File: src/rtl/alu_seq_core.sv
// Sequential ALU: SUB/NAND finish in the accept cycle's edge, LEAD_ONES/ONEHOT scan {B,A} one bit per clock.
// One result register held until downstream handshake; accumulator feeds operand A on request.
module alu_seq_core #(
    parameter int WIDTH = 4
) (
    input  logic             i_clk,
    input  logic             i_rst,
    input  logic             i_valid,
    output logic             o_ready,
    input  logic [1:0]       i_op,
    input  logic             i_acc,
    input  logic [WIDTH-1:0] i_a,
    input  logic [WIDTH-1:0] i_b,
    output logic             o_valid,
    input  logic             i_ready,
    output logic [WIDTH-1:0] o_y,
    output logic             o_overflow,
    output logic             o_err,
    output logic             o_err_sticky,
    input  logic             i_clr_sticky
);
    localparam int SW = 2 * WIDTH;
    localparam int IW = $clog2(SW);
    localparam int CW = $clog2(SW + 1);
    localparam logic [1:0] OP_SUB    = 2'd0;
    localparam logic [1:0] OP_NAND   = 2'd1;
    localparam logic [1:0] OP_LEAD   = 2'd2;
    localparam logic [1:0] OP_ONEHOT = 2'd3;
    localparam logic [IW-1:0] IDX_TOP = IW'(SW - 1);

    typedef enum logic [1:0] {IDLE, SCAN, DONE} state_t;

    state_t           state_q;
    logic [1:0]       op_q;
    logic [SW-1:0]    c_q;
    logic [IW-1:0]    idx_q;
    logic [CW-1:0]    cnt_q;
    logic [IW-1:0]    pos_q;
    logic             found_q, multi_q;
    logic [WIDTH-1:0] acc_q, y_q;
    logic             ovf_q, err_q, sticky_q, valid_q, ready_q;

    logic [WIDTH-1:0] op_a, sub_y, res_y;
    logic [1:0]       cur_op;
    logic [SW-1:0]    cur_c;
    logic [IW-1:0]    cur_idx, cur_pos, nxt_idx, oh_pos;
    logic [CW-1:0]    cur_cnt, lead_cnt;
    logic             cur_found, cur_multi, bit_v, oh_found, oh_multi;
    logic             res_ovf, res_err, res_last, step_en, done_entry;

    // The first bit is examined at the accept edge itself, straight from the inputs,
    // so a scan of n bits lands in DONE on the same cadence as a single-cycle op.
    always_comb begin
        op_a      = i_acc ? acc_q : i_a;
        sub_y     = op_a - i_b;
        cur_op    = op_q;
        cur_c     = c_q;
        cur_idx   = idx_q;
        cur_cnt   = cnt_q;
        cur_pos   = pos_q;
        cur_found = found_q;
        cur_multi = multi_q;
        if (state_q == IDLE) begin
            cur_op    = i_op;
            cur_c     = {i_b, op_a};
            cur_idx   = (i_op == OP_LEAD) ? IDX_TOP : '0;
            cur_cnt   = '0;
            cur_pos   = '0;
            cur_found = 1'b0;
            cur_multi = 1'b0;
        end
        bit_v    = cur_c[cur_idx];
        lead_cnt = cur_cnt + CW'(bit_v);
        oh_found = cur_found | bit_v;
        oh_multi = cur_multi | (cur_found & bit_v);
        oh_pos   = (bit_v && !cur_found) ? cur_idx : cur_pos;
        nxt_idx  = (cur_op == OP_LEAD) ? cur_idx - IW'(1) : cur_idx + IW'(1);

        res_y    = '0;
        res_ovf  = 1'b0;
        res_err  = 1'b0;
        res_last = 1'b1;
        case (cur_op)
            OP_SUB: begin
                res_y   = sub_y;
                res_ovf = (op_a[WIDTH-1] != i_b[WIDTH-1]) & (op_a[WIDTH-1] != sub_y[WIDTH-1]);
            end
            OP_NAND: res_y = ~(op_a & i_b);
            OP_LEAD: begin
                res_y    = WIDTH'(lead_cnt);
                res_ovf  = ((32'(lead_cnt) >> WIDTH) != 32'd0);
                res_last = !bit_v || (cur_idx == '0);
            end
            default: begin
                res_y    = oh_found ? WIDTH'(oh_pos) : '0;
                res_ovf  = oh_found && ((32'(oh_pos) >> WIDTH) != 32'd0);
                res_err  = oh_multi | !oh_found;
                res_last = (cur_idx == IDX_TOP);
            end
        endcase
        step_en    = (state_q == SCAN) || (state_q == IDLE && i_valid);
        done_entry = step_en && res_last;
    end

    always_ff @(posedge i_clk or posedge i_rst) begin
        if (i_rst) begin
            state_q  <= IDLE;
            op_q     <= '0;
            c_q      <= '0;
            idx_q    <= '0;
            cnt_q    <= '0;
            pos_q    <= '0;
            found_q  <= 1'b0;
            multi_q  <= 1'b0;
            acc_q    <= '0;
            y_q      <= '0;
            ovf_q    <= 1'b0;
            err_q    <= 1'b0;
            sticky_q <= 1'b0;
            valid_q  <= 1'b0;
            ready_q  <= 1'b1;
        end else begin
            sticky_q <= (sticky_q & ~i_clr_sticky) | (done_entry & (res_err | res_ovf));
            if (done_entry) begin
                state_q <= DONE;
                y_q     <= res_y;
                ovf_q   <= res_ovf;
                err_q   <= res_err;
                acc_q   <= res_y;
                valid_q <= 1'b1;
                ready_q <= 1'b0;
            end else if (step_en) begin
                state_q <= SCAN;
                ready_q <= 1'b0;
                op_q    <= cur_op;
                c_q     <= cur_c;
                idx_q   <= nxt_idx;
                cnt_q   <= lead_cnt;
                pos_q   <= oh_pos;
                found_q <= oh_found;
                multi_q <= oh_multi;
            end else if (state_q == DONE && i_ready) begin
                state_q <= IDLE;
                valid_q <= 1'b0;
                ready_q <= 1'b1;
            end
        end
    end

    assign o_ready      = ready_q;
    assign o_valid      = valid_q;
    assign o_y          = y_q;
    assign o_overflow   = ovf_q;
    assign o_err        = err_q;
    assign o_err_sticky = sticky_q;
endmodule

File: config.mk
export PLATFORM = ihp-sg13g2
export DESIGN_NAME = alu_seq_core
export DESIGN_NICKNAME = d
export VERILOG_FILES = /design/src/rtl/alu_seq_core.sv
export SDC_FILE = /design/constraint.sdc
export NUM_CORES = 1
export LEC_CHECK = 0
export ABC_AREA = 1
export ABC_CLOCK_PERIOD_IN_PS = 1620
export BUFFER_PORTS_ARGS = -buffer_cell sg13g2_buf_4
export CAP_MARGIN = 15
export CORE_UTILIZATION = 40
export CTS_CLUSTER_SIZE = 7
export DETAILED_ROUTE_END_ITERATION = 8
export SLEW_MARGIN = 30
export SYNTH_ARGS = -nofsm -noshare
export SYNTH_HDL_FRONTEND = slang
export SYNTH_SLANG_ARGS = --single-unit
File: constraint.sdc
create_clock -name i_clk -period 1.62 [get_ports i_clk]
set_clock_uncertainty 0.1 [all_clocks]
set_input_delay 0.243 -clock i_clk [delete_from_list [all_inputs] [get_ports i_clk]]
set_output_delay 0.243 -clock i_clk [all_outputs]
set_load 0.01 [all_outputs]
# Word level (Yosys, flattened, before mapping)
# Index checks and enable logic that the tools add are counted.
# totals
out_inout_bits	9
reg_bits	33
wordCells	86
input_bits	16
# classes
n_mux	27
bitwise	13
n_eq_ne	9
n_addsub	4
order_cmp	1
n_reduce_logical	18
# ops
cell	count
$mux 3	6
$pmux 4 s3	1
$mux 1	11
$mux 2	4
$mux 4	2
$mux 8	1
$eq 2x2->1 const B	3
$or 1x1->1	5
$add 4x1->4	1
$and 1x1->1	4
$and 4x4->4	1
$eq 2x1->1 const B	2
$logic_and 1x1->1	4
$logic_not 2->1	2
$lt 3x4->1 const B	1
$not 4->4	1
$reduce_and 2->1	2
$sub 4x4->4	1
$add 3x1->3 const B	1
$bmux 1 s3	1
$eq 3x3->1 const B	1
$logic_not 1->1	3
$logic_not 3->1	1
$reduce_bool 3->1	1
9 further kinds	12

# Longest topological paths before layout
# Gate-level depths: netlist of run 1.
# logic_depth
depth_word	12
ltp_mapped	17
mapped_depth_nobuf	17

# Least setup slack after synthesis of run 1
# Ideal clock, no wire load.
# synth_path
kind	reg-to-reg
start	reg state_q[0]
end	reg err_q, in the netlist o_err
path_buffers	1
setup_slack_ps	-12
stages_incl_launch_ff	15
synth_period_minus_slack_ps	1632
setup_time_ps	127
required_time_ps	1393
arrival_time_ps	1405
cell_sequence	dfrbpq_1 > nor2_2 > buf_2 > nand2_1 > o21ai_1 > nand2_1 > nand2_1 > nor2_1 > nor2_1 > nand2_2 > o21ai_1 > nand2_2 > inv_2 > nand3_1 > o21ai_1
# synth_via
elab_chain_cells	8
elab_cells_between_ends	28
classes_between	4 x eq/ne; 9 x mux; 4 x bitwise; 11 x reduce/logical
# synth_lines
item	line	rtl
from (decl)	33	state_t state_q;
from (signal assigned)	107	state_q <= IDLE;
from (signal assigned)	125	state_q <= DONE;
from (signal assigned)	133	state_q <= SCAN;
$logic_not 2->1	63, 101	
$mux 8 or $mux 3 (tied branches)	63	if (state_q == IDLE) begin
$bmux 1 s3	72	bit_v = cur_c[cur_idx];
$mux 1 (implied by the code)	72	
$and 1x1->1, or another cell as far along	75	oh_multi = cur_multi | (cur_found & bit_v);
$or 1x1->1, or another cell as far along	75	
$or 1x1->1 or $pmux 1 s2 (tied branches)	97, 83	
$mux 1 or $logic_and 1x1->1 (tied branches)	83, 102	
to (signal assigned)	128	err_q <= res_err;
to (decl)	41	logic ovf_q, err_q, sticky_q, valid_q, ready_q;
# Parallel ways exist; a longest one is shown, timed or not. The select of a mux whose other input is x is not followed.
# A chain may end at the register's enable or synchronous reset.

# Worst setup path after layout of run 1
# layout_path
start	reg state_q[0]
end	reg cnt_q[0]
# layout_via
elab_chain_cells	10
elab_cells_between_ends	23
classes_between	1 x add/sub; 4 x eq/ne; 7 x mux; 1 x bitwise; 10 x reduce/logical
# layout_lines
item	line	rtl
$logic_not 2->1	63, 101	
$mux 8 or $mux 3 (tied branches)	63	
$bmux 1 s3	72	
$mux 1 (implied by the code)	72	
$logic_not 1->1	92	res_last = !bit_v || (cur_idx == '0);
$logic_or 1x1->1	92	
$pmux 1 s2	83	case (cur_op)
$logic_and 1x1->1	102	done_entry = step_en && res_last;
$not 1->1 (no line)	--	
$reduce_and 2->1 (no line)	--	
to (signal assigned)	138	cnt_q <= lead_cnt;
to (decl)	37	logic [CW-1:0] cnt_q;
# Parallel ways exist; a longest one is shown, timed or not. The select of a mux whose other input is x is not followed.

==> results of run 1 <==
per-layer routing:
layer / GRT usage [%] / part of all wire (%) / up-vias
Metal5: 0 / 0.53 / -
Metal4: 0 / 5.2 / 2
Metal3: 10.2 / 42 / 54
Metal2: 17.0 / 52 / 953
Metal1: - / - / 1193
metrics by stage:
step	setup TNS, ps	std cells	setup slack (ps)	utilization [%]
global placement	-3310	371	-147	53.0
CTS	-3320	405	-131	59.6
detailed placement	-4220	371	-231	53.0
finish	-2810	421	-116	63.3
floorplan	-18.5	280	-12.4	-
global route	-7630	421	-267	63.3
final cells by class:
| class | count | area [um^2] | area share (%) |
|---|---|---|---|
| multi-input cells | 203 | 1990 | 36.7 |
| repair buffers | 131 | 1420 | 26.2 |
| clock buffers | 9 | 131 | 2.41 |
| clock inverters | 7 | 38.1 | 0.702 |
| flip-flops and latches | 33 | 1620 | 29.8 |
| inverters | 38 | 227 | 4.18 |
power by group through the flow:
stage	clock [mW]	combinational (mW)	sequential, mW
finish	0.429	0.0702	1.06
global route	0.484	0.0786	1.06
CTS	0.444	0.0686	1.06
detailed placement	0	0.0679	1.07
global placement	0	0.0672	1.07
floorplan	0	0.0306	1.07
sequential cells by signal (all words and copies together), names as in the netlist:
name	flops
idx_q	3
op_q	2
found_q	1
o_valid	1
state_q	2
multi_q	1
cnt_q	4
o_overflow	1
o_err	1
pos_q	3
o_y	4
o_ready	1
c_q	8
o_err_sticky	1
cells in the final DEF, fill, tap and decap left out, types with 2 or more instances in the layout:
master	synthesis	layout
nand3_1	8	8
a21oi_2	1	16
buf_8	0	10
buf_2	4	6
inv_4	1	3
nor2_2	3	25
dfrbpq_1	33	33
mux2_1	3	3
inv_1	35	40
a22oi_1	4	4
buf_1	2	87
buf_4	0	34
inv_2	2	2
xnor2_1	6	6
buf_16	0	3
nand2_2	3	17
nor2b_1	8	6
nor2_1	48	26
o21ai_1	28	28
a21oi_1	25	10
nand2_1	56	42
nor2b_2	0	2
nand2b_1	4	3
nor3_2	0	3
how the worst min path moves through the flow:
| stage | startpoint | to | cells past startpoint |
|---|---|---|---|
| floorplan | op_q[1] | op_q[1] | 2 |
| global placement | c_q[2] | c_q[2] | 2 |
| detailed placement | cnt_q[0] | cnt_q[0] | 2 |
| CTS | i_clr_sticky | o_err_sticky | 4 |
| global route | i_clr_sticky | o_err_sticky | 4 |
| finish | i_clr_sticky | o_err_sticky | 4 |
repair_timing:
item	in CTS	in global routing
setup buffers	18	19
pin swaps	16	17
cloned	0	0
gates resized for setup	45	38
setup endpoints to repair	32	32
synth_stat cells (4+ instances only):
library cell,n
nand3_1,8
o21ai_1,28
nor2b_1,8
dfrbpq_1,33
a21oi_1,25
nand2_1,56
inv_1,35
a22oi_1,4
buf_2,4
nor2_1,48
nand2b_1,4
xnor2_1,6
critical path, delay by kind of cell (launching register included):
family                 cells  cell delay (ps)
and+or+nand+nor            9              670
DFF                        1              180
AOI/OAI and AO/OA          3              190
buffers and inverters      5              450
cells by family (layout without fill, tap and decap cells):
| group | count (synthesis) | after routing |
|---|---|---|
| buffers and inverters | 44 | 185 |
| AO/OA/AOI/OAI | 58 | 58 |
| XOR/XNOR | 7 | 7 |
| AND/OR/NAND/NOR | 135 | 135 |
| multiplexers | 3 | 3 |
| flip-flops | 33 | 33 |
==> reports/summary.txt, run 1 <==
final setup fails: 31
antenna diode count: 0
Mean Syn Cell Area: 13.0 um^2
Chip Height: 130 um
startpoint types: register
Primary FF master, synth: dfrbpq_1
CTS tree: built
f_max: 0.576 GHz
NetSw: 250 uW
WL Metal4: 417 um
initial antenna violation count: 0
Yosys top cell area share: 44.5%
Antenna Nets Post-Route: 0
sequential cell area fraction in the yosys report: 44.5%
crit share post-route: 107%
htree depth: 3
RR Startpoint: state_q[0]
part of the power in the clock network: 27.5%
Int Pwr: 1.31 mW
routed len/inst: 19.2 um
cts bufs inserted: 9
Leak: 236 nW
total power: 1.56 mW
pins over their fanout limit: 0
critical path fanouts, max: 7
Switching Fraction: 16.1%
post-synthesis mux area share: 1.50%
FP Rows: 24
Final Hold Fails: 0
# Taps: 0
Worst setup startpoint: state_q[0]
failing checks: negative setup slack
Post-Syn Nets: 296
Power Dens Cells: 287 mW/mm^2
# DRC: 0
crit path to: cnt_q[0]
GRT Util Overall: 6.59%
1st-iter DRT viols: 148
Initial Utilization: 42.3%
Max-Cap Viols: 0
Critical Path Max Stage Delay: 180 ps
cts-stage hold buffer count: 0
Die Footprint: 0.0170 mm^2
Flop pwr share: 68.0%
status: complete, but fails checks
grt ovf: 0
largest net degree at the start of global routing: 9
XOR/XNOR Fraction of Synth Area: 2.80%
nets@finish: 432
fill count: 457
Min Clock Period, post-route: 1740 ps
crit path cell chain: nor2_2 -> buf_2 -> inv_4 -> nand2_1 -> nand2_1 -> nor2_1 -> nand2_2 -> a21oi_2 -> nor2_2 -> nand2_2 -> o21ai_1 -> buf_2 -> nor2_2 -> buf_8 -> buf_2 -> nor2_2 -> a21oi_1
Metal2 wire length: 4210 um
CP dominant cell by count: nor2_2
Placed Area: 0.00455 mm^2
synthesis-to-finish area growth: 49.5%
total wire length: 8090 um
CTS Root Cell: buf_4
worst slew pin tran: 225 ps
post-route cell area: 0.00543 mm^2
Mapped Area: 0.00363 mm^2
complex-gate fraction of the synthesized area: 14.8%
Die X: 130 um
vias in the first global route: 2203
register bit total from synthesis: 33
IO buf count: 24
RSZ-0062 raised after global routing: true
Hold Crit Class: primary input to register
CP required: 1620 ps
top-level port count: 25
PnR worst setup slack: -116 ps
Worst Reg-to-Reg Cells: 17
crit end category: register
area share of and/or/nand/nor cells after synthesis: 29.0%
Post-Synthesis Cells: 280
DR pass1 iterations: 4
share of cells above drive strength 1: 29.0%
R2R setup slack: -120 ps
WP data arrival: 1740 ps
largest family of logic cells by synthesized area: simple AND/OR/NAND/NOR gates
dominant cells by area after synthesis: dfrbpq_1, nand2_1, nor2_1
CTS clk-pin slew, worst paths: 40 ps
Max-slew headroom: 91.0%
maximum vdd drop: 2670 uV
Distinct cells, synth: 23
area leader, netlist: dfrbpq_1
Ys Warns: 1
critical path class: register to register
Post-DP HPWL: 5830 um
Pins Over Slew Limit: 0
end of the worst register-to-register path: cnt_q[0]
RD Place Congestion: 0.493
Clock Tree Buf Depth: 2
Sinks on Clock Net: 33
Worst path slowest cell: dfrbpq_1
first-pass GRT wire length: 12600 um
combinational share of power: 4.5%
worst skew pair latency: 230 ps
core footprint: 0.00858 mm^2
Vias: 2202
Hold WS: 153 ps
total length of routed Metal3 wires: 3420 um
via-per-instance ratio: 5.23
(Power assumes the default switching activity.)
==> inputs of run 2 (changes only) <==
CORE_MARGIN = 17   (was not set)
SETUP_SLACK_MARGIN = 0.5   (was not set)
==> reports/summary.txt, run 2 (synthesis results as in run 1) <==
Metal2 wire length: 4460 um (+5.8%)
most frequent cells in the layout: buf_1, inv_1, nand2_1
CTS tree: built
CTS Root Cell: buf_4
IO buf count: 24 (unchanged)
Die Footprint: 0.0167 mm^2 (-1.5%)
Clock Tree Buf Depth: 2 (unchanged)
Pins Over Slew Limit: 0 (unchanged)
total wire length: 8470 um (+4.8%)
largest net degree at the start of global routing: 9 (unchanged)
Max-Cap Viols: 0 (unchanged)
Leak: 236 nW (about the same)
cts bufs inserted: 9 (unchanged)
Setup WS pre-CTS: -227 ps (+4.78 ps)
Vias: 2241 (+1.8%)
post-route setup TNS: -6350 ps (-3530 ps)
critical path class: register to register
share of cells above drive strength 1: 32.7% (+3.7 points)
crit end category: register
WL Metal4: 523 um (+25%)
f_max: 0.538 GHz (-6.6%)
crit share post-route: 115% (+7.6 points)
maximum vdd drop: 3050 uV (+14%)
startpoint types: register
Max-slew headroom: 90.8% (-0.24 points)
core footprint: 0.00858 mm^2 (unchanged)
hold path start: i_clr_sticky
Initial Utilization: 42.3% (unchanged)
pins over their fanout limit: 0 (unchanged)
Worst setup startpoint: state_q[0]
1st-iter DRT viols: 129 (-13%)
placed cell count: 372 (+0.27%)
RD Place Congestion: 0.464 (-6.0%)
Hold Crit Class: primary input to register
Die X: 129 um (-0.77%)
RR Startpoint: state_q[0]
Post-DP HPWL: 5920 um (+1.5%)
Power Dens Cells: 280 mW/mm^2 (-2.5%)
FP Rows: 24 (unchanged)
status: complete, but fails checks
critical path fanouts, max: 6 (-1)
commonest non-fill, non-tap cell in the layout: buf_1
Chip Height: 129 um (-0.77%)
fin cells: 425 (+0.95%)
routed len/inst: 19.9 um (+3.8%)
Sinks on Clock Net: 33 (unchanged)
DR pass1 iterations: 4 (unchanged)
synthesis-to-finish area growth: 52.2%
Antenna Nets Post-Route: 0 (unchanged)
top-level port count: 25 (unchanged)
RSZ-0062 raised after global routing: true
Min Clock Period, post-route: 1860 ps (+124 ps)
failing checks: negative setup slack
PnR worst setup slack: -240 ps (-124 ps)
CP required: 1620 ps (about the same)
htree depth: 3 (unchanged)
# DRC: 0 (unchanged)
# Taps: 0 (unchanged)
worst skew pair latency: 220 ps (about the same)
initial antenna violation count: 0 (unchanged)
GRT Util Overall: 6.87% (+0.28 points)
register bank with the most flops: c_q
via-per-instance ratio: 5.27 (+0.81%)
cts-stage hold buffer count: 0 (unchanged)
CTS clk-pin slew, worst paths: 40 ps (about the same)
first-pass GRT wire length: 12600 um (unchanged)
total length of routed Metal3 wires: 3460 um (+1.2%)
final setup fails: 32 (+3.2%)
grt ovf: 0 (unchanged)
Final Hold Fails: 0 (unchanged)
WP data arrival: 1860 ps (+120 ps)
vias in the first global route: 2183 (-0.91%)
Largest register FFs: 8 (unchanged)
antenna diode count: 0 (unchanged)
worst slew pin tran: 231 ps (+6.04 ps)
nets@finish: 436 (+0.93%)
-- run 2: changes by cell type in the layout (fill, tap and decap cells not counted), moves of 2 or more --
cell     change
nand2_1      -5
nand2_2      +5
buf_2        +4
a21oi_1      -3
a21oi_2      +3
buf_8        -2
inv_1        -2
inv_2        +2
nor2_1       -2
nor2_2       +2
-- run 2: per-layer routing --
metal	share of wire [%]	GRT usage, %	vias up
Metal2	53	17.3	962
Metal4	6.2	0.343	4
Metal1	-	-	1201
Metal5	0.45	0	-
Metal3	41	10.6	74
-- run 2: area by class of cell --
type,instances,area (um^2)
clock buffer,9,131
clock inverter,7,38.1
fill,434,3050
inverter,38,238
multi-input combinational,203,2030
sequential,33,1620
timing repair buffer,135,1470
-- run 2: critical path, stage by stage, from the launching register on --
cell and delay, ps:
dfrbpq_2 190, nor2_2 140, buf_2 130, buf_8 70, buf_8 60, nand2_2 60, o21ai_1 70, buf_1 110
nor2_2 40, nor2_2 70, nor2_2 50, nand2_2 40, o21ai_1 70, buf_2 100, nor2_2 90, buf_8 120
buf_1 80, mux2_1 150
-- run 2: path summary, 6_finish.rpt --
kind	to	slack [ps]	depth (start not counted)
max in group asynchronous	c_q[0]	950	3
worst max-delay path	pos_q[0]	-240	17
worst min-delay path	o_err_sticky	160	4
worst min register to register	o_valid	200	2
min in group asynchronous	cnt_q[2]	170	2
worst max register to register	pos_q[0]	-240	17
-- run 2: metrics by stage --
stage          total power, mW  hold WS (ps)  cell area, um^2  util, %
2_1_floorplan             1.10           168             3670        -
4_1_cts                   1.56           148             5170     60.3
5_1_grt                   1.61           144             5530     64.4
6_report                  1.55           159             5530     64.4
3_3_place_gp              1.14           193             4600     53.6
3_5_place_dp              1.14           191             4600     53.6
-- run 2: what timing repair did --
action	4_1_cts	5_1_grt
setup endpoints to repair	32	32
setup buffers	25	12
resized for setup	41	49
pin swaps	17	12
-- run 2: power breakdown --
group	internal, mW	total, mW	switching, mW
logic	0.0331	0.0705	0.0373
clock network	0.216	0.417	0.200
registers	1.06	1.06	0
==> inputs of run 3 (changes only) <==
ABC_CLOCK_PERIOD_IN_PS = 2400   (was 1620)
clock period = 2.4 ns   (was 1.62 ns; I/O delays follow)
==> reports/summary.txt, run 3 (synthesis results as in run 1) <==
IO buf count: 24 (unchanged)
Hold WS: 202 ps (+43.3 ps)
RSZ-0062 raised after global routing: true
Hold Crit Class: register to register
cts bufs inserted: 9 (unchanged)
delay-heaviest family, CP: simple AND/OR/NAND/NOR gates
Critical Path Max Stage Delay: 190 ps (about the same)
top-level port count: 25 (unchanged)
post-route setup TNS: 0 ps (+6350 ps)
initial antenna violation count: 0 (unchanged)
crit path cell chain: nor2_2 -> buf_8 -> nand3_1 -> nand2_2 -> nand2_2 -> nand2_2 -> a21oi_2 -> nor2_2 -> nand2_2 -> o21ai_1 -> buf_2 -> nand2_2 -> buf_2 -> nor2b_1 -> nand2_1 -> nor2b_1 -> nor2_1
1st-iter DRT viols: 104 (-19%)
grt ovf: 0 (unchanged)
Die Footprint: 0.0167 mm^2 (unchanged)
Chip Height: 129 um (unchanged)
Antenna Nets Post-Route: 0 (unchanged)
worst skew pair latency: 230 ps (about the same)
fill count: 544 (+25%)
CTS clk-pin slew, worst paths: 40 ps (about the same)
Worst setup startpoint: state_q[0]
Min Clock Period, post-route: 1840 ps (-24.3 ps)
Worst path slowest cell: dfrbpq_2
final core utilization: 53.3% (-11 points)
crit end category: register
crit share post-route: 76.5% (-38 points)
Max-slew headroom: 90.4% (-0.38 points)
pins over their fanout limit: 0 (unchanged)
startpoint types: register
CTS tree: built
Levels on crit path: 17 (unchanged)
CP required: 2420 ps (+800 ps)
Pins Over Slew Limit: 0 (unchanged)
# Taps: 0 (unchanged)
core footprint: 0.00858 mm^2 (unchanged)
total wire length: 7290 um (-14%)
Initial Utilization: 42.3% (unchanged)
R2R setup slack: 560 ps (+800 ps)
routed len/inst: 20.3 um (+1.8%)
end of the worst register-to-register path: o_y[1]
Power Dens Cells: 230 mW/mm^2 (-18%)
htree depth: 3 (unchanged)
Post-DP HPWL: 5440 um (-8.0%)
vias in the first global route: 1968 (-9.8%)
Die X: 129 um (unchanged)
most frequent cells in the layout: nand2_1, nor2_1, inv_1
Clock Tree Buf Depth: 2 (unchanged)
# DRC: 0 (unchanged)
status: finished clean
Setup WS pre-CTS: 275 ps (+502 ps)
cts-stage hold buffer count: 0 (unchanged)
final setup fails: 0 (-100%)
worst slew pin tran: 240 ps (+9.42 ps)
CTS Root Cell: buf_4
register bank with the most flops: c_q
WP data arrival: 1850 ps (about the same)
nets@finish: 370 (-15%)
share of cells above drive strength 1: 20.9% (-12 points)
RR Startpoint: state_q[0]
GRT Util Overall: 6.40% (-0.47 points)
Final Hold Fails: 0 (unchanged)
CP bufs+invs: 3 (-4)
Worst Reg-to-Reg Cells: 17 (unchanged)
first-pass GRT wire length: 11600 um (-7.7%)
RD Place Congestion: 0.444 (-4.2%)
DR pass1 iterations: 4 (unchanged)
crit path to: o_y[1]
PnR worst setup slack: 565 ps (+804 ps)
critical path fanouts, max: 8 (+2)
CP dominant cell by count: nand2_2
Largest register FFs: 8 (unchanged)
largest net degree at the start of global routing: 9 (unchanged)
synthesis-to-finish area growth: 25.8%
Vias: 1991 (-11%)
commonest non-fill, non-tap cell in the layout: nand2_1
Leak: 264 nW (+12%)
Max-Cap Viols: 0 (unchanged)
FP Rows: 24 (unchanged)
antenna diode count: 0 (unchanged)
f_max: 0.545 GHz (+1.3%)
via-per-instance ratio: 5.55 (+5.2%)
Sinks on Clock Net: 33 (unchanged)
maximum vdd drop: 2330 uV (-24%)
critical path class: register to register
==> run 3: cell count changes in the layout (fill, tap and decap cells not counted), sizes merged <==
cell,before,now
buf,144,78
==> run 3: layer usage <==
layer	GRT usage, %	wire length, um
Metal2	16.2	3850
Metal3	10.1	3200
Metal4	0.0858	237
Metal5	0	4
==> run 3: worst reg2reg max path, stage delays in order, from the launching register on <==
cell      delay (ps)
dfrbpq_2         190
nor2_2            70
buf_8            100
nand3_1          160
nand2_2          170
nand2_2           70
nand2_2           50
a21oi_2           30
nor2_2            70
nand2_2           70
o21ai_1          140
buf_2            120
nand2_2           70
buf_2             90
nor2b_1           60
nand2_1           60
nor2b_1           70
nor2_1            40
==> run 3: how the worst min path moves through the flow <==
stage               slack, ps      from        to  depth (start not counted)
floorplan                 170   op_q[1]   op_q[1]                          2
global placement          190  cnt_q[3]  cnt_q[3]                          2
detailed placement        190    c_q[2]    c_q[2]                          2
CTS                       210    c_q[2]    c_q[2]                          2
global route              210    c_q[2]    c_q[2]                          2
finish                    200    c_q[2]    c_q[2]                          2
==> run 3: area by class of cell <==
class	count	area [um^2]	area share (%)
Multi-Input combinational cell	203	1820	39.8
Timing Repair Buffer	69	738	16.2
Clock inverter	7	38.1	0.834
Inverter	38	221	4.85
Clock buffer	9	131	2.86
Sequential cell	33	1620	35.5
==> run 3: what timing repair did <==
action	CTS	global route
gates resized for setup	6	26
pin swaps	7	12
setup buffers	12	15
setup endpoints to repair	26	30
==> run 3: report_power, final <==
| part | switching [mW] | total, mW | internal [mW] |
|---|---|---|---|
| Sequential | 0 | 0.715 | 0.715 |
| Clock | 0.146 | 0.292 | 0.146 |
| Combinational | 0.0222 | 0.0418 | 0.0196 |
| Total | 0.168 | 1.05 | 0.881 |
==> run 3: through the flow <==
| stage | area (um^2) | total power [mW] | instances |
|---|---|---|---|
| 2_1_floorplan | 3630 | 0.744 | 280 |
| 3_3_place_gp | 4060 | 0.765 | 316 |
| 3_5_place_dp | 4060 | 0.765 | 316 |
| 4_1_cts | 4350 | 1.06 | 344 |
| 5_1_grt | 4570 | 1.09 | 359 |
| 6_report | 4570 | 1.05 | 359 |
